[src/rtl/exu_dispatch_if.sv]
// Decode-to-execute dispatch bundle: decode handshake, issue payload, result
// return, register-file writeback and the pending-write scoreboard.
interface exu_dispatch_if;
  logic        dec_valid_i;
  logic        dec_ready_o;
  logic [63:0] opr_a_i;
  logic [63:0] opr_b_i;
  logic [3:0]  exu_func_i;
  logic        word_op_i;
  logic        mul_instr_i;
  logic        div_instr_i;
  logic [4:0]  rd_i;
  logic        rd_wen_i;

  logic        valid_instr_o;
  logic        exu_ready_i;
  logic [63:0] opr_a_o;
  logic [63:0] opr_b_o;
  logic [3:0]  exu_func_o;
  logic        word_op_o;
  logic        mul_instr_o;
  logic        div_instr_o;

  logic        valid_res_i;
  logic        res_ready_o;
  logic [63:0] exu_res_i;

  logic        wb_en_o;
  logic [4:0]  wb_rd_o;
  logic [63:0] wb_data_o;
  logic [31:0] busy_o;

  modport slave (
    input  dec_valid_i, opr_a_i, opr_b_i, exu_func_i, word_op_i, mul_instr_i,
           div_instr_i, rd_i, rd_wen_i, exu_ready_i, valid_res_i, exu_res_i,
    output dec_ready_o, valid_instr_o, opr_a_o, opr_b_o, exu_func_o, word_op_o,
           mul_instr_o, div_instr_o, res_ready_o, wb_en_o, wb_rd_o, wb_data_o,
           busy_o
  );

  modport master (
    output dec_valid_i, opr_a_i, opr_b_i, exu_func_i, word_op_i, mul_instr_i,
           div_instr_i, rd_i, rd_wen_i, exu_ready_i, valid_res_i, exu_res_i,
    input  dec_ready_o, valid_instr_o, opr_a_o, opr_b_o, exu_func_o, word_op_o,
           mul_instr_o, div_instr_o, res_ready_o, wb_en_o, wb_rd_o, wb_data_o,
           busy_o
  );
endinterface

[src/rtl/exu_dispatch.sv]
// Single-entry issue stage with an in-order destination-tag FIFO that pairs
// execute results with their destinations, plus a pending-write scoreboard.
module exu_dispatch #(
  parameter int TAG_DEPTH = 4
) (
  input logic         clk,
  input logic         resetn,
  input logic         flush_i,
  exu_dispatch_if.slave bus
);
  localparam int PW = $clog2(TAG_DEPTH);
  localparam int CW = PW + 1;

  logic        issue_valid_reg;
  logic [63:0] opr_a_reg;
  logic [63:0] opr_b_reg;
  logic [3:0]  func_reg;
  logic        word_op_reg;
  logic        mul_reg;
  logic        div_reg;
  logic [4:0]  rd_reg;
  logic        rd_wen_reg;

  logic [4:0]    tag_rd_mem  [TAG_DEPTH];
  logic          tag_wen_mem [TAG_DEPTH];
  logic [PW-1:0] wr_ptr_reg;
  logic [PW-1:0] rd_ptr_reg;
  logic [CW-1:0] count_reg;

  logic        wb_en_reg;
  logic [4:0]  wb_rd_reg;
  logic [63:0] wb_data_reg;

  logic tag_full;
  logic tag_empty;
  logic valid_instr;
  logic issue_fire;
  logic dec_ready;
  logic dec_fire;
  logic res_ready;
  logic res_fire;
  logic bypass;
  logic push;
  logic pop;
  logic [4:0] pop_rd;
  logic       pop_wen;

  assign tag_full  = (count_reg == CW'(TAG_DEPTH));
  assign tag_empty = (count_reg == '0);

  // Nothing issues during a flush so a killed op never reaches execute.
  assign valid_instr = issue_valid_reg & ~tag_full & ~flush_i;
  assign issue_fire  = valid_instr & bus.exu_ready_i;
  assign dec_ready   = flush_i | ~issue_valid_reg | issue_fire;
  assign dec_fire    = bus.dec_valid_i & dec_ready & ~flush_i;

  // Execute's ready may depend on res_ready, so keep exu_ready_i out of it.
  assign res_ready = flush_i | ~tag_empty | valid_instr;
  assign res_fire  = bus.valid_res_i & res_ready & ~flush_i;

  // An empty FIFO means the result belongs to the op issuing right now.
  assign bypass  = res_fire & tag_empty;
  assign push    = issue_fire & ~bypass;
  assign pop     = res_fire & ~tag_empty;
  assign pop_rd  = tag_empty ? rd_reg     : tag_rd_mem[rd_ptr_reg];
  assign pop_wen = tag_empty ? rd_wen_reg : tag_wen_mem[rd_ptr_reg];

  always_ff @(posedge clk or negedge resetn) begin
    if (!resetn) begin
      issue_valid_reg <= 1'b0;
      opr_a_reg       <= '0;
      opr_b_reg       <= '0;
      func_reg        <= '0;
      word_op_reg     <= 1'b0;
      mul_reg         <= 1'b0;
      div_reg         <= 1'b0;
      rd_reg          <= '0;
      rd_wen_reg      <= 1'b0;
    end else if (flush_i) begin
      issue_valid_reg <= 1'b0;
    end else if (dec_fire) begin
      issue_valid_reg <= 1'b1;
      opr_a_reg       <= bus.opr_a_i;
      opr_b_reg       <= bus.opr_b_i;
      func_reg        <= bus.exu_func_i;
      word_op_reg     <= bus.word_op_i;
      mul_reg         <= bus.mul_instr_i;
      div_reg         <= bus.div_instr_i;
      rd_reg          <= bus.rd_i;
      rd_wen_reg      <= bus.rd_wen_i;
    end else if (issue_fire) begin
      issue_valid_reg <= 1'b0;
    end
  end

  always_ff @(posedge clk) begin
    if (push) begin
      tag_rd_mem[wr_ptr_reg]  <= rd_reg;
      tag_wen_mem[wr_ptr_reg] <= rd_wen_reg;
    end
  end

  always_ff @(posedge clk or negedge resetn) begin
    if (!resetn) begin
      wr_ptr_reg <= '0;
      rd_ptr_reg <= '0;
      count_reg  <= '0;
    end else if (flush_i) begin
      wr_ptr_reg <= '0;
      rd_ptr_reg <= '0;
      count_reg  <= '0;
    end else begin
      if (push) wr_ptr_reg <= wr_ptr_reg + PW'(1);
      if (pop)  rd_ptr_reg <= rd_ptr_reg + PW'(1);
      count_reg <= count_reg + CW'(push) - CW'(pop);
    end
  end

  always_ff @(posedge clk or negedge resetn) begin
    if (!resetn) begin
      wb_en_reg   <= 1'b0;
      wb_rd_reg   <= '0;
      wb_data_reg <= '0;
    end else begin
      wb_en_reg <= res_fire & pop_wen & (pop_rd != 5'd0);
      if (res_fire) begin
        wb_rd_reg   <= pop_rd;
        wb_data_reg <= bus.exu_res_i;
      end
    end
  end

  // Register 0 is never tracked; a set on issue outranks a same-cycle clear.
  assign bus.busy_o[0] = 1'b0;
  generate
    for (genvar gi = 1; gi < 32; gi++) begin : g_busy
      logic busy_bit_reg;
      logic set_bit;
      logic clr_bit;
      assign set_bit = issue_fire & rd_wen_reg & (rd_reg == 5'(gi));
      assign clr_bit = wb_en_reg & (wb_rd_reg == 5'(gi));
      always_ff @(posedge clk or negedge resetn) begin
        if (!resetn)      busy_bit_reg <= 1'b0;
        else if (flush_i) busy_bit_reg <= 1'b0;
        else if (set_bit) busy_bit_reg <= 1'b1;
        else if (clr_bit) busy_bit_reg <= 1'b0;
      end
      assign bus.busy_o[gi] = busy_bit_reg;
    end
  endgenerate

  assign bus.dec_ready_o   = dec_ready;
  assign bus.valid_instr_o = valid_instr;
  assign bus.res_ready_o   = res_ready;
  assign bus.opr_a_o       = opr_a_reg;
  assign bus.opr_b_o       = opr_b_reg;
  assign bus.exu_func_o    = func_reg;
  assign bus.word_op_o     = word_op_reg;
  assign bus.mul_instr_o   = mul_reg;
  assign bus.div_instr_o   = div_reg;
  assign bus.wb_en_o       = wb_en_reg;
  assign bus.wb_rd_o       = wb_rd_reg;
  assign bus.wb_data_o     = wb_data_reg;
endmodule

[src/flat_wrapper.sv]
// flat-port wrapper written by rule: the top's interface ports become plain ports
module exu_dispatch_flat 
#(
  parameter int TAG_DEPTH = 4
)
  (clk, resetn, flush_i, bus_dec_valid_i, bus_opr_a_i, bus_opr_b_i, bus_exu_func_i, bus_word_op_i, bus_mul_instr_i, bus_div_instr_i, bus_rd_i, bus_rd_wen_i, bus_exu_ready_i, bus_valid_res_i, bus_exu_res_i, bus_dec_ready_o, bus_valid_instr_o, bus_opr_a_o, bus_opr_b_o, bus_exu_func_o, bus_word_op_o, bus_mul_instr_o, bus_div_instr_o, bus_res_ready_o, bus_wb_en_o, bus_wb_rd_o, bus_wb_data_o, bus_busy_o);
  exu_dispatch_if bus_i ();
  input logic clk;
  input logic resetn;
  input logic flush_i;
  input wire logic [$bits(bus_i.dec_valid_i)-1:0] bus_dec_valid_i;
  input wire logic [$bits(bus_i.opr_a_i)-1:0] bus_opr_a_i;
  input wire logic [$bits(bus_i.opr_b_i)-1:0] bus_opr_b_i;
  input wire logic [$bits(bus_i.exu_func_i)-1:0] bus_exu_func_i;
  input wire logic [$bits(bus_i.word_op_i)-1:0] bus_word_op_i;
  input wire logic [$bits(bus_i.mul_instr_i)-1:0] bus_mul_instr_i;
  input wire logic [$bits(bus_i.div_instr_i)-1:0] bus_div_instr_i;
  input wire logic [$bits(bus_i.rd_i)-1:0] bus_rd_i;
  input wire logic [$bits(bus_i.rd_wen_i)-1:0] bus_rd_wen_i;
  input wire logic [$bits(bus_i.exu_ready_i)-1:0] bus_exu_ready_i;
  input wire logic [$bits(bus_i.valid_res_i)-1:0] bus_valid_res_i;
  input wire logic [$bits(bus_i.exu_res_i)-1:0] bus_exu_res_i;
  output wire logic [$bits(bus_i.dec_ready_o)-1:0] bus_dec_ready_o;
  output wire logic [$bits(bus_i.valid_instr_o)-1:0] bus_valid_instr_o;
  output wire logic [$bits(bus_i.opr_a_o)-1:0] bus_opr_a_o;
  output wire logic [$bits(bus_i.opr_b_o)-1:0] bus_opr_b_o;
  output wire logic [$bits(bus_i.exu_func_o)-1:0] bus_exu_func_o;
  output wire logic [$bits(bus_i.word_op_o)-1:0] bus_word_op_o;
  output wire logic [$bits(bus_i.mul_instr_o)-1:0] bus_mul_instr_o;
  output wire logic [$bits(bus_i.div_instr_o)-1:0] bus_div_instr_o;
  output wire logic [$bits(bus_i.res_ready_o)-1:0] bus_res_ready_o;
  output wire logic [$bits(bus_i.wb_en_o)-1:0] bus_wb_en_o;
  output wire logic [$bits(bus_i.wb_rd_o)-1:0] bus_wb_rd_o;
  output wire logic [$bits(bus_i.wb_data_o)-1:0] bus_wb_data_o;
  output wire logic [$bits(bus_i.busy_o)-1:0] bus_busy_o;
  assign bus_i.dec_valid_i = bus_dec_valid_i;
  assign bus_i.opr_a_i = bus_opr_a_i;
  assign bus_i.opr_b_i = bus_opr_b_i;
  assign bus_i.exu_func_i = bus_exu_func_i;
  assign bus_i.word_op_i = bus_word_op_i;
  assign bus_i.mul_instr_i = bus_mul_instr_i;
  assign bus_i.div_instr_i = bus_div_instr_i;
  assign bus_i.rd_i = bus_rd_i;
  assign bus_i.rd_wen_i = bus_rd_wen_i;
  assign bus_i.exu_ready_i = bus_exu_ready_i;
  assign bus_i.valid_res_i = bus_valid_res_i;
  assign bus_i.exu_res_i = bus_exu_res_i;
  assign bus_dec_ready_o = bus_i.dec_ready_o;
  assign bus_valid_instr_o = bus_i.valid_instr_o;
  assign bus_opr_a_o = bus_i.opr_a_o;
  assign bus_opr_b_o = bus_i.opr_b_o;
  assign bus_exu_func_o = bus_i.exu_func_o;
  assign bus_word_op_o = bus_i.word_op_o;
  assign bus_mul_instr_o = bus_i.mul_instr_o;
  assign bus_div_instr_o = bus_i.div_instr_o;
  assign bus_res_ready_o = bus_i.res_ready_o;
  assign bus_wb_en_o = bus_i.wb_en_o;
  assign bus_wb_rd_o = bus_i.wb_rd_o;
  assign bus_wb_data_o = bus_i.wb_data_o;
  assign bus_busy_o = bus_i.busy_o;
  exu_dispatch #(.TAG_DEPTH(TAG_DEPTH)) u_core (.clk(clk), .resetn(resetn), .flush_i(flush_i), .bus(bus_i));
endmodule
[config.mk]
export PLATFORM = asap7
export DESIGN_NAME = exu_dispatch_flat
export DESIGN_NICKNAME = d
export VERILOG_FILES = /design/src/rtl/exu_dispatch_if.sv /design/src/rtl/exu_dispatch.sv /design/src/flat_wrapper.sv
export SDC_FILE = /design/constraint.sdc
export NUM_CORES = 1
export LEC_CHECK = 0
export CAP_MARGIN = 15
export CORE_MARGIN = 1.5
export CORE_UTILIZATION = 63
export CORNER = TC
export CTS_CLUSTER_DIAMETER = 8
export DETAILED_ROUTE_END_ITERATION = 8
export DONT_BUFFER_PORTS = 1
export HOLD_SLACK_MARGIN = 12.0
export PLACE_DENSITY = 0.92
export SYNTH_ARGS = -nofsm -noshare
export SYNTH_HDL_FRONTEND = slang
export SYNTH_SLANG_ARGS = --single-unit
[constraint.sdc]
# times in ps, capacitances in fF
create_clock -name clk -period 430 [get_ports clk]
set_clock_uncertainty 20 [all_clocks]
set_input_delay 64.5 -clock clk [delete_from_list [all_inputs] [get_ports clk]]
set_output_delay 64.5 -clock clk [all_outputs]
set_load 2 [all_outputs]
# == Yosys cells after proc, flatten, opt, wreduce, memory -nomap -nowiden ==
# Memories as Yosys holds them, arrays and structs flattened.
# Index checks and enable logic that the tools add are counted.
# word_totals
elab_cells,341
register_bits,250
n_memories,2
ramBits,24
# classes
n_eq_ne,63
reduce_logical,37
n_mux,105
n_addsub,4
bitwise_logic,84
# mem_list
memory,words,word_bits,read_ports,rd_ports_with_merged_regs,write_ports,line,rtl
u_core.tag_rd_mem,4,5,1,0,1,exu_dispatch.sv:24,logic [4:0] tag_rd_mem [TAG_DEPTH];
u_core.tag_wen_mem,4,1,1,0,1,exu_dispatch.sv:25,logic tag_wen_mem [TAG_DEPTH];
# ops
operator,count
5-bit == test (second input constant),32
1-bit two-way mux,99
3-bit nonzero test,32
5-bit by 4-bit == test with 1-bit output (second input constant),16
1-bit bitwise AND,75
5-bit by 3-bit == test with 1-bit output (second input constant),8
5-bit by 2-bit == test with 1-bit output (second input constant),4
5-bit by 1-bit == test with 1-bit output (second input constant),2
2-bit two-way mux,4
5-bit two-way mux,1
1-bit NOT,5
5-bit nonzero test,1
2-bit by 1-bit adder with 2-bit output (second input constant),2
1-bit bitwise OR,4
2-bit nonzero test,2
3-bit by 1-bit adder with 3-bit output,1
3-bit == test (second input constant),1
3-bit zero test,1
3-bit two-way mux,1
3-bit by 1-bit subtractor with 3-bit output,1
2-bit AND reduction,1

# == Longest topological paths before layout ==
# Gate-level depths: netlist of the first run.
# logic_depth
ltp_word,13
mapped_depth,9
depth_no_buf,8

# == Worst setup path after synthesis of the first run ==
# OpenSTA, ideal clock, no wires.
# synth_path
kind,register -> register
start,reg u_core.count_reg[0]
end,reg u_core.count_reg[2]
slack_ps,83.2
arrival_time_ps,308.1
path_stages_with_launch,10
setup_ps,18.8
required_time_ps,391.2
path_buffers,1
path_cell_list,DFFASRHQNx1 -> BUFx3 -> AND3x2 -> AND4x1 -> NOR2x1 -> NAND2x1 -> FAx1 -> XNOR2x2 -> XNOR2x2 -> AND2x2
# synth_via
elab_chain_cells,13
elab_cells_between_ends,18
cone_classes,add/sub (2); eq/ne (1); mux (1); bitwise (13); reduce/logical (1)
# synth_lines
item,line,rtl
start: declaration,exu_dispatch.sv:28,logic [CW-1:0] count_reg;
start signal: assignment,exu_dispatch.sv:115,count_reg <= count_reg + CW'(push) - CW'(pop);
3-bit == test,exu_dispatch.sv:48,assign tag_full = (count_reg == CW'(TAG_DEPTH));
1-bit NOT,exu_dispatch.sv:52,assign valid_instr = issue_valid_reg & ~tag_full & ~flush_i;
1-bit bitwise AND (2 in a row),exu_dispatch.sv:52,
1-bit bitwise OR,exu_dispatch.sv:58,assign res_ready = flush_i | ~tag_empty | valid_instr;
1-bit bitwise AND (2 in a row),exu_dispatch.sv:59,assign res_fire = bus.valid_res_i & res_ready & ~flush_i;
1-bit bitwise AND,exu_dispatch.sv:62,assign bypass = res_fire & tag_empty;
1-bit NOT,exu_dispatch.sv:63,assign push = issue_fire & ~bypass;
1-bit bitwise AND,exu_dispatch.sv:63,
3-bit by 1-bit adder with 3-bit output,exu_dispatch.sv:115,
3-bit by 1-bit subtractor with 3-bit output (*),exu_dispatch.sv:115,
3-bit two-way mux (*),exu_dispatch.sv:108,end else if (flush_i) begin
# Mark *: on every way between the ends. The rest lies on a longest branch, timed or not.
# A chain may end at the register's enable or synchronous reset.

# == Worst setup path after layout of the first run ==
# layout_path
start,reg u_core.issue_valid_reg
end,"reg u_core.opr_b_reg[22], in the netlist u_core.bus.opr_b_o[22]"
# layout_via
elab_chain_cells,7
elab_cells_between_ends,9
cone_classes,bitwise (8); reduce/logical (1)
# layout_lines
item,line,rtl
start: declaration,exu_dispatch.sv:14,logic issue_valid_reg;
start signal: assignment,exu_dispatch.sv:70,issue_valid_reg <= 1'b0;
start signal: assignment,exu_dispatch.sv:80,issue_valid_reg <= 1'b0;
start signal: assignment,exu_dispatch.sv:82,issue_valid_reg <= 1'b1;
1-bit bitwise AND (2 in a row),exu_dispatch.sv:52,
1-bit bitwise AND,exu_dispatch.sv:53,assign issue_fire = valid_instr & bus.exu_ready_i;
1-bit bitwise OR (*),exu_dispatch.sv:54,assign dec_ready = flush_i | ~issue_valid_reg | issue_fire;
1-bit bitwise AND (*) (2 in a row),exu_dispatch.sv:55,assign dec_fire = bus.dec_valid_i & dec_ready & ~flush_i;
2-bit AND reduction (no source line) (*),--,
end signal: assignment,exu_dispatch.sv:84,opr_b_reg <= bus.opr_b_i;
end: declaration,exu_dispatch.sv:16,logic [63:0] opr_b_reg;
# Marked as above.

==> summary.txt, run 1 <==
Cells after DPL - 1568
Crit path largest cell delay - 66 ps
multi-input logic area - 61.9 µm²
Sw Share - 36.8%
clock buffer count from CTS - 31
asr flop ratio synth - 91.2%
DRT M2 WL - 1.60 mm
synthesized instance count - 1283
DR iter-0 viols - 635
combined buffer and inverter count along the critical path - 4
Yosys reg bits - 274
drt drc - 0
fin crit share - 96.4%
worst-path fanout max - 55
vias in the first global route - 13.0k
Slew HR - 49.5%
Post-synth top flop - DFFASRHQNx1
Tightest Hold Check Type - input pin to flip-flop
minimum clock period - 414 ps
FP Rows - 62
Syn Std Cell Area - 183 µm²
crit-path most repeated cell - BUFx2
Final Wtd Congestion - 0.606
DR vias/cell - 7.65
Pre-antenna DRT Iters - 5
worst vdd ir - 0.00448 V
largest net degree at the start of global routing - 251
fmax - 2410 MHz
DIE HEIGHT - 20.0 µm
area grow syn2layout - 39.0%
Die ar. - 401 µm²
WS Path Type - flip-flop to flip-flop
Clock transition at path regs - 17 ps
run status - finished, final reports clean
crit path cell chain - NOR2x1 > OA211x2 > OA21x2 > BUFx10 > BUFx24 > AND2x4 > BUFx2 > AO21x1 > BUFx2
GR Util All Layers - 15.7%
H-tree levels - 1
WL M3 - 3.50 mm
non-filler instance count after layout - 2353
commonest non-fill, non-tap cell in the layout - BUFx2
clock tree buffer depth - 3
Max Slew Vio Count - 0
Distinct cells, synth - 33
Post-DP HPWL - 3.17 mm
clock sinks - 274
clk root buf - BUFx4
NetSw - 1.05 mW
Mean Syn Cell Area - 0.142 µm²
Worst EP arrival - 490 ps
initial core utilization - 64.2%
total power - 2.85 mW
delay-heaviest family, CP - buffers and inverters
Gate power share - 40.4%
yosys warns - 1
DR vias - 18.0k
register area - 102 µm²
post-layout util - 89.2%
leak pwr - 199 nW
first-pass GRT wire length - 7.94 mm
final hold slack - 2.43 ps
part of the power in registers - 36.9%
port bufs - 0
worst skew pair latency - 107 ps
Clock power frac - 22.7%
Diodes inserted - 0
CTS tree - done
critical path capture point type - flip-flop
post-synthesis sequential area ratio - 55.7%
Ports - 451
PD cells - 11200 nW/µm²
actual slew at the worst max-slew pin - 162 ps
Post-Route WL - 7.42 mm
Layout fillers - 776
wire length per cell - 3.15 µm
# setup viols final - 0
CP required - 506 ps
Post-Route Setup TNS - 0 ps
most frequent cells in the layout - 730 x BUFx2, 264 x INVx1, 250 x DFFASRHQNx1, 250 x TIEHIx1, 217 x AND2x2
CORE AREA - 285 µm²
Cell Int Power - 1.80 mW
GRT overflow - 0
r2r setup slk - 16 ps
Fin. Hold Viols - 0
critical path launch point type - flip-flop
MaxCap Viol Count - 0
share of layout cells above drive strength 1 - 52.8%
Die Width - 20.0 µm
M4 WL - 1.64 mm
CP max-delay cell - DFFASRHQNx1
Final ANT Viol Nets - 0
fin nets - 2417
RSZ-0062 raised after global routing - no
-- synth_stat cells (all sizes together) (2+ instances only) --
master,number,share of area [%]
AND4,2,0.11
DFFHQN,24,3.8
INV,264,6.3
AND3,11,0.53
OR4,11,0.61
OA31,4,0.48
XNOR2,4,0.35
OA211,19,1.2
NOR2,6,0.29
NAND2,64,3.1
BUF,97,4.5
AO21,214,11
AO32,23,1.5
DFFASRHQN,250,52
AND2,230,11
AO33,4,0.32
OA21,31,1.7
OR2,6,0.29
OR3,9,0.43
OAI21,2,0.13
-- cell families (layout without fill, tap and decap cells) --
logic type / count (synthesis) / in the layout / synth area share, %
other: 2 / 251 / 0.0479
buffers and inverters: 361 / 1058 / 10.8
adders and majority gates: 1 / 1 / 0.112
DFF: 274 / 274 / 55.7
and+or+nand+nor: 341 / 341 / 16.5
xor gates and xnor gates: 5 / 5 / 0.439
AOI/OAI and AO/OA: 299 / 299 / 16.4
-- through the flow --
step                setup slack, ps  instance area [µm²]
finish                         15.6                  254
CTS                            52.3                  223
detailed placement             69.9                  190
global route                   7.88                  254
global placement               75.8                  190
floorplan                      83.2                  194
-- tightest hold or removal path: cells and delay by family --
family | cells | cell delay, ps
compound gates | 2 | 37
buf+inv | 1 | 18
simple gates | 1 | 18
-- what timing repair did --
action | in CTS | in global routing
setup buffers | 0 | 4
hold endpoints to repair | 462 | 275
setup endpoints to repair | 0 | 83
hold buffers | 327 | 393
-- layout make-up --
type | count | area share [%]
clock buffers | 55 | 3.26
clock inverters | 2 | 0.0574
inverters | 264 | 4.55
multi-input cells | 646 | 24.4
flip-flops and latches | 274 | 40.1
well taps | 124 | 1.42
tie cells | 251 | 4.32
repair buffers | 737 | 21.9
-- path summary, 6_finish.rpt --
check | from | endpoint | depth (start not counted)
setup / recovery | u_core.issue_valid_reg | u_core.bus.opr_b_o[22] | 9
hold / removal | bus_dec_valid_i | u_core.rd_reg[4] | 4
setup reg to reg | u_core.issue_valid_reg | u_core.bus.opr_b_o[22] | 9
hold reg to reg | u_core.tag_rd_mem[1][4] | u_core.tag_rd_mem[1][4] | 2
max in group asynchronous | resetn | u_core.bus.wb_data_o[23] | 7
min in group asynchronous | resetn | u_core.g_busy[22].busy_bit_reg | 6
-- power groups by stage --
stage / clock (mW) / sequential, mW / combinational, mW
6_report: 0.647 / 1.05 / 1.15
5_1_grt: 0.659 / 1.05 / 1.17
4_1_cts: 0.620 / 1.02 / 0.893
3_5_place_dp: 0 / 1.04 / 0.749
3_3_place_gp: 0 / 1.03 / 0.740
2_1_floorplan: 0 / 1.01 / 0.694
-- per-layer routing --
layer	vias up	share of wire, %	track usage [%]
M7	-	0.16	0
M6	4	0.067	0
M5	10	9.0	6.89
M4	585	22	8.96
M3	3047	47	30.9
M2	8833	22	30.9
M1	5530	-	-
Power figures use the tool's default switching activity.
==> inputs of run 2 (changes only) <==
--- a/config.mk
+++ b/config.mk
@@ -14,6 +14,7 @@
 export DONT_BUFFER_PORTS = 1
 export HOLD_SLACK_MARGIN = 12.0
 export PLACE_DENSITY = 0.92
+export SETUP_SLACK_MARGIN = 40.0
 export SYNTH_ARGS = -nofsm -noshare
 export SYNTH_HDL_FRONTEND = slang
 export SYNTH_SLANG_ARGS = --single-unit
==> run 2 against run 1 <==
First-iteration DRC count increased by 13%. Non-clock buffer count increased by 1. Global-route usage unchanged. Routed wire length increased by 0.98%. Critical endpoint is now u_core.count_reg[2]. Highest routed layer unchanged.
==> summary.txt, run 2 (same netlist as run 1, synthesis figures left out) <==
critical path launch point type - flip-flop (unchanged)
WS Path Type - flip-flop to flip-flop (unchanged)
DIE HEIGHT - 20.0 µm (unchanged)
fin crit share - 89.9% (was 96.4%)
commonest non-fill, non-tap cell in the layout - BUFx2 (unchanged)
NetSw - 1.05 mW (about the same)
# setup viols final - 0 (unchanged)
area grow syn2layout - 39.3% (was 39.0%)
Clock power frac - 22.7% (about the same)
DR vias/cell - 7.60 (was 7.65)
Die Width - 20.0 µm (unchanged)
clock buffer count from CTS - 31 (unchanged)
Post-DP HPWL - 3.17 mm (unchanged)
Fin. Hold Viols - 0 (unchanged)
drt drc - 0 (unchanged)
M4 WL - 1.64 mm (about the same)
Sw Share - 36.9% (was 36.8%)
fmax - 2590 MHz (was 2410 MHz)
DR iter-0 viols - 717 (was 635)
minimum clock period - 387 ps (was 414 ps)
MaxCap Viol Count - 0 (unchanged)
Diodes inserted - 0 (unchanged)
Die ar. - 401 µm² (unchanged)
worst-path fanout max - 5 (was 55)
actual slew at the worst max-slew pin - 169 ps (was 162 ps)
GR Util All Layers - 15.7% (unchanged)
Slew HR - 47.2% (was 49.5%)
CP required - 493 ps (was 506 ps)
FP Rows - 62 (unchanged)
Max Slew Vio Count - 0 (unchanged)
clk root buf - BUFx4 (unchanged)
clock tree buffer depth - 3 (unchanged)
run status - finished, final reports clean (unchanged)
wire length per cell - 3.18 µm (was 3.15 µm)
WL M3 - 3.52 mm (was 3.50 mm)
total power - 2.86 mW (was 2.85 mW)
part of the power in registers - 36.8% (was 36.9%)
CORE AREA - 285 µm² (unchanged)
Gate power share - 40.5% (was 40.4%)
Worst EP arrival - 450 ps (was 490 ps)
share of layout cells above drive strength 1 - 52.8% (about the same)
GRT overflow - 0 (unchanged)
critical path capture point type - flip-flop (unchanged)
worst skew pair latency - 108 ps (was 107 ps)
H-tree levels - 1 (unchanged)
most frequent cells in the layout - 730 x BUFx2, 264 x INVx1, 250 x DFFASRHQNx1, 250 x TIEHIx1, 211 x AND2x2 (was 730 x BUFx2, 264 x INVx1, 250 x DFFASRHQNx1, 250 x TIEHIx1, 217 x AND2x2)
vias in the first global route - 13.0k (unchanged)
Post-Route Setup TNS - 0 ps (unchanged)
DRT M2 WL - 1.62 mm (was 1.60 mm)
final hold slack - 1.50 ps (was 2.43 ps)
clock sinks - 274 (unchanged)
initial core utilization - 64.2% (unchanged)
Ports - 451 (unchanged)
Final ANT Viol Nets - 0 (unchanged)
DR vias - 17.9k (was 18.0k)
Tightest Hold Check Type - input pin to flip-flop (unchanged)
port bufs - 0 (unchanged)
r2r setup slk - 43 ps (was 16 ps)
worst vdd ir - 0.00450 V (was 0.00448 V)
leak pwr - 200 nW (was 199 nW)
CTS tree - done (unchanged)
Post-Route WL - 7.49 mm (was 7.42 mm)
PD cells - 11200 nW/µm² (about the same)
largest net degree at the start of global routing - 251 (unchanged)
first-pass GRT wire length - 7.94 mm (unchanged)
Pre-antenna DRT Iters - 4 (was 5)
Cell Int Power - 1.80 mW (about the same)
Final Wtd Congestion - 0.606 (unchanged)
fin nets - 2418 (was 2417)
Clock transition at path regs - 16 ps (was 17 ps)
RSZ-0062 raised after global routing - no (unchanged)
## run 2: path summary, 6_finish.rpt
check / startpoint / endpoint / cells after the start
max in group asynchronous: resetn / u_core.bus.wb_data_o[23] / 7
worst max register to register: u_core.count_reg[1] / u_core.count_reg[2] / 9
worst min-delay path: bus_dec_valid_i / u_core.rd_reg[4] / 4
worst min register to register: u_core.tag_rd_mem[1][4] / u_core.tag_rd_mem[1][4] / 2
worst max-delay path: u_core.count_reg[1] / u_core.count_reg[2] / 9
min in group asynchronous: resetn / u_core.bus.wb_data_o[2] / 6
## run 2: cell type report
type                            instances  area, µm²
Sequential cell                       274        102
Multi-Input combinational cell        646       62.3
Timing Repair Buffer                  738       56.0
Fill cell                             736       30.2
Inverter                              264       11.5
Tie cell                              251       11.0
Clock buffer                           55       8.28
Tap cell                              124       3.62
Clock inverter                          2      0.146
## run 2: worst max-delay path, cell delays in order, from the launching register on
cell	delay (ps)
DFFASRHQNx1	68
BUFx3	30
AND3x2	32
AND4x1	47
NOR2x1	34
NAND2x1	28
FAx1	25
XNOR2x2	32
XNOR2x2	29
AND2x2	19
## run 2: through the flow
stage,instances,utilization (%),setup WS (ps),cell area (µm²)
final,2354,89.4,43.4,255
after CTS,1952,78.1,52.3,223
after global placement,1568,66.8,75.8,190
after floorplan,1532,-,83.2,194
after global routing,2354,89.4,32.6,255
after detailed placement,1568,66.8,69.9,190
## run 2: power by group through the flow
stage / clock network (mW) / logic, mW / registers (mW)
floorplan: 0 / 0.694 / 1.01
global placement: 0 / 0.740 / 1.03
detailed placement: 0 / 0.749 / 1.04
CTS: 0.620 / 0.893 / 1.02
global route: 0.660 / 1.18 / 1.05
finish: 0.648 / 1.16 / 1.05
## run 2: what timing repair did
action                     CTS  global route
hold endpoints to repair   462           277
setup buffers                0             4
setup endpoints to repair    0           110
hold buffers               327           393
## run 2: metal layers
metal	part of all wire, %	vias to the layer above	global-route usage, %
M7	0.16	-	0
M6	0.12	4	0
M5	9.1	12	6.89
M4	22	556	8.96
M3	47	3027	30.9
M2	22	8769	30.9
M1	-	5532	-
==> inputs of run 3 (changes only) <==
--- a/config.mk
+++ b/config.mk
@@ -6,8 +6,9 @@
 export NUM_CORES = 1
 export LEC_CHECK = 0
 export CAP_MARGIN = 15
-export CORE_MARGIN = 1.5
-export CORE_UTILIZATION = 63
+export CELL_PAD_IN_SITES_DETAIL_PLACEMENT = 0
+export CELL_PAD_IN_SITES_GLOBAL_PLACEMENT = 1
+export CORE_UTILIZATION = 49
 export CORNER = TC
 export CTS_CLUSTER_DIAMETER = 8
 export DETAILED_ROUTE_END_ITERATION = 8
==> run 3 against run 2 <==
Core utilization is 22 points lower. Clock-buffer cell count rose by 1. Fmax is 1.5% lower. Sequential power barely moved. Die area rose by 13%. Final cell count shrank 0.93%. Cell area fell by 1.7%.
==> summary.txt, run 3 (same netlist as run 1, synthesis figures left out) <==
combined buffer and inverter count along the critical path - 3 (was 1)
Ports - 451 (unchanged)
most frequent cells in the layout - 688 x BUFx2, 264 x INVx1, 250 x DFFASRHQNx1, 250 x TIEHIx1, 230 x AND2x2 (was 730 x BUFx2, 264 x INVx1, 250 x DFFASRHQNx1, 250 x TIEHIx1, 211 x AND2x2)
CORE AREA - 370 µm² (was 285 µm²)
clock sinks - 274 (unchanged)
Final ANT Viol Nets - 0 (unchanged)
Worst EP arrival - 448 ps (was 450 ps)
Final WS setup - 37.4 ps (was 43.4 ps)
crit-path most repeated cell - BUFx2 (was XNOR2x2)
DRT M2 WL - 1.48 mm (was 1.62 mm)
total power - 2.73 mW (was 2.86 mW)
CP required - 485 ps (was 493 ps)
Diodes inserted - 0 (unchanged)
MaxCap Viol Count - 0 (unchanged)
CTS tree - done (unchanged)
NetSw - 0.952 mW (was 1.05 mW)
Clock power frac - 22.4% (was 22.7%)
port bufs - 0 (unchanged)
Cell Int Power - 1.77 mW (was 1.80 mW)
part of the power in registers - 38.0% (was 36.8%)
Clock transition at path regs - 16 ps (about the same)
Max Slew Vio Count - 0 (unchanged)
clock buffer count from CTS - 35 (was 31)
Post-DP HPWL - 3.04 mm (was 3.17 mm)
RSZ-0062 raised after global routing - no (unchanged)
Top Layer Used - M7 (unchanged)
worst slack, placed - 68.2 ps (was 69.9 ps)
Placement Cell Area - 191 µm² (was 190 µm²)
worst-path fanout max - 89 (was 5)
Tightest Hold Check Type - input pin to flip-flop (unchanged)
register area - 102 µm² (unchanged)
Pre-antenna DRT Iters - 4 (unchanged)
Die Width - 21.3 µm (was 20.0 µm)
r2r setup slk - 37 ps (was 43 ps)
Layout fillers - 1331 (was 736)
CP max-delay cell - DFFASRHQNx1 (unchanged)
Slew HR - 25.9% (was 47.2%)
Cells after DPL - 1594 (was 1568)
fin crit share - 91.3% (was 89.9%)
PD cells - 10900 nW/µm² (was 11200 nW/µm²)
DR vias - 15.9k (was 17.9k)
critical path capture point type - flip-flop (unchanged)
Die ar. - 454 µm² (was 401 µm²)
GRT overflow - 0 (unchanged)
M4 WL - 1.03 mm (was 1.64 mm)
share of layout cells above drive strength 1 - 52.0% (was 52.8%)
WS Path Type - flip-flop to flip-flop (unchanged)
Sw Share - 34.9% (was 36.9%)
run status - finished, final reports clean (unchanged)
wire length per cell - 2.42 µm (was 3.18 µm)
clk root buf - BUFx4 (unchanged)
largest net degree at the start of global routing - 251 (unchanged)
Gate power share - 39.6% (was 40.5%)
critical path launch point type - flip-flop (unchanged)
FP Rows - 71 (was 62)
H-tree levels - 2 (was 1)
commonest non-fill, non-tap cell in the layout - BUFx2 (unchanged)
Final Wtd Congestion - 0.566 (was 0.606)
WL M3 - 2.78 mm (was 3.52 mm)
delay-heaviest family, CP - compound AO/OA/AOI/OAI gates (was simple AND/OR/NAND/NOR gates)
Crit path largest cell delay - 81 ps (was 68 ps)
crit path cell chain - NAND2x1 > OA211x2 > OA21x2 > BUFx6f > AND2x2 > BUFx2 > AO21x1 > BUFx2 (was BUFx3 > AND3x2 > AND4x1 > NOR2x1 > NAND2x1 > FAx1 > XNOR2x2 > XNOR2x2 > AND2x2)
Fin. Hold Viols - 0 (unchanged)
Post-Route Setup TNS - 0 ps (unchanged)
actual slew at the worst max-slew pin - 237 ps (was 169 ps)
Post-Route WL - 5.65 mm (was 7.49 mm)
drt drc - 0 (unchanged)
final hold slack - 19.1 ps (was 1.50 ps)
vias in the first global route - 12.6k (was 13.0k)
multi-input logic area - 61.2 µm² (was 62.3 µm²)
fmax - 2550 MHz (was 2590 MHz)
non-filler instance count after layout - 2332 (was 2354)
DR vias/cell - 6.83 (was 7.60)
DIE HEIGHT - 21.3 µm (was 20.0 µm)
final non-filler cell area - 250 µm² (was 255 µm²)
first-pass GRT wire length - 6.91 mm (was 7.94 mm)
GR Util All Layers - 11.9% (was 15.7%)
leak pwr - 193 nW (was 200 nW)
fin nets - 2382 (was 2418)
clock tree buffer depth - 3 (unchanged)
initial core utilization - 49.4% (was 64.2%)
# setup viols final - 0 (unchanged)
worst vdd ir - 0.00353 V (was 0.00450 V)
DR iter-0 viols - 416 (was 717)
worst skew pair latency - 96 ps (was 108 ps)
minimum clock period - 393 ps (was 387 ps)
area grow syn2layout - 37.0% (was 39.3%)
post-layout util - 67.7% (was 89.4%)
[run 3: layout make-up]
type,count,share of cell area [%]
Tap cell,142,1.65
Clock inverter,1,0.140
Clock buffer,56,3.18
Inverter,264,4.61
Sequential cell,274,40.6
Timing Repair Buffer,698,20.9
Multi-Input combinational cell,646,24.4
Tie cell,251,4.39
[run 3: worst min-delay path: stages]
cell	delay, ps
BUFx2	15
AND2x2	19
BUFx2	18
AO21x1	17
BUFx2	17
[run 3: per-layer routing]
layer,global-route usage (%),up-vias
M7,0,-
M1,-,5456
M4,6.99,368
M3,23.0,1935
M5,4.75,2
M6,0,2
M2,24.6,8161
[run 3: worst paths after layout]
check	cells past startpoint	from	end
worst max-delay path	8	u_core.count_reg[1]	u_core.bus.opr_a_o[38]
worst min-delay path	5	bus_opr_b_i[29]	u_core.bus.opr_b_o[29]
worst max register to register	8	u_core.count_reg[1]	u_core.bus.opr_a_o[38]
worst min register to register	2	u_core.tag_rd_mem[3][3]	u_core.tag_rd_mem[3][3]
max in group asynchronous	7	resetn	u_core.bus.opr_b_o[38]
min in group asynchronous	6	resetn	u_core.bus.opr_a_o[9]
[run 3: repair_timing]
item | 4_1_cts | 5_1_grt
setup buffers | 0 | 2
hold buffers | 332 | 345
setup endpoints to repair | 0 | 5
hold endpoints to repair | 462 | 213
[run 3: power groups by stage]
| stage | sequential [mW] | combinational, mW | clock, mW |
|---|---|---|---|
| final | 1.04 | 1.08 | 0.611 |
| after floorplan | 1.01 | 0.694 | 0 |
| after detailed placement | 1.04 | 0.752 | 0 |
| after CTS | 1.02 | 0.908 | 0.609 |
| after global placement | 1.03 | 0.746 | 0 |
| after global routing | 1.04 | 1.12 | 0.639 |
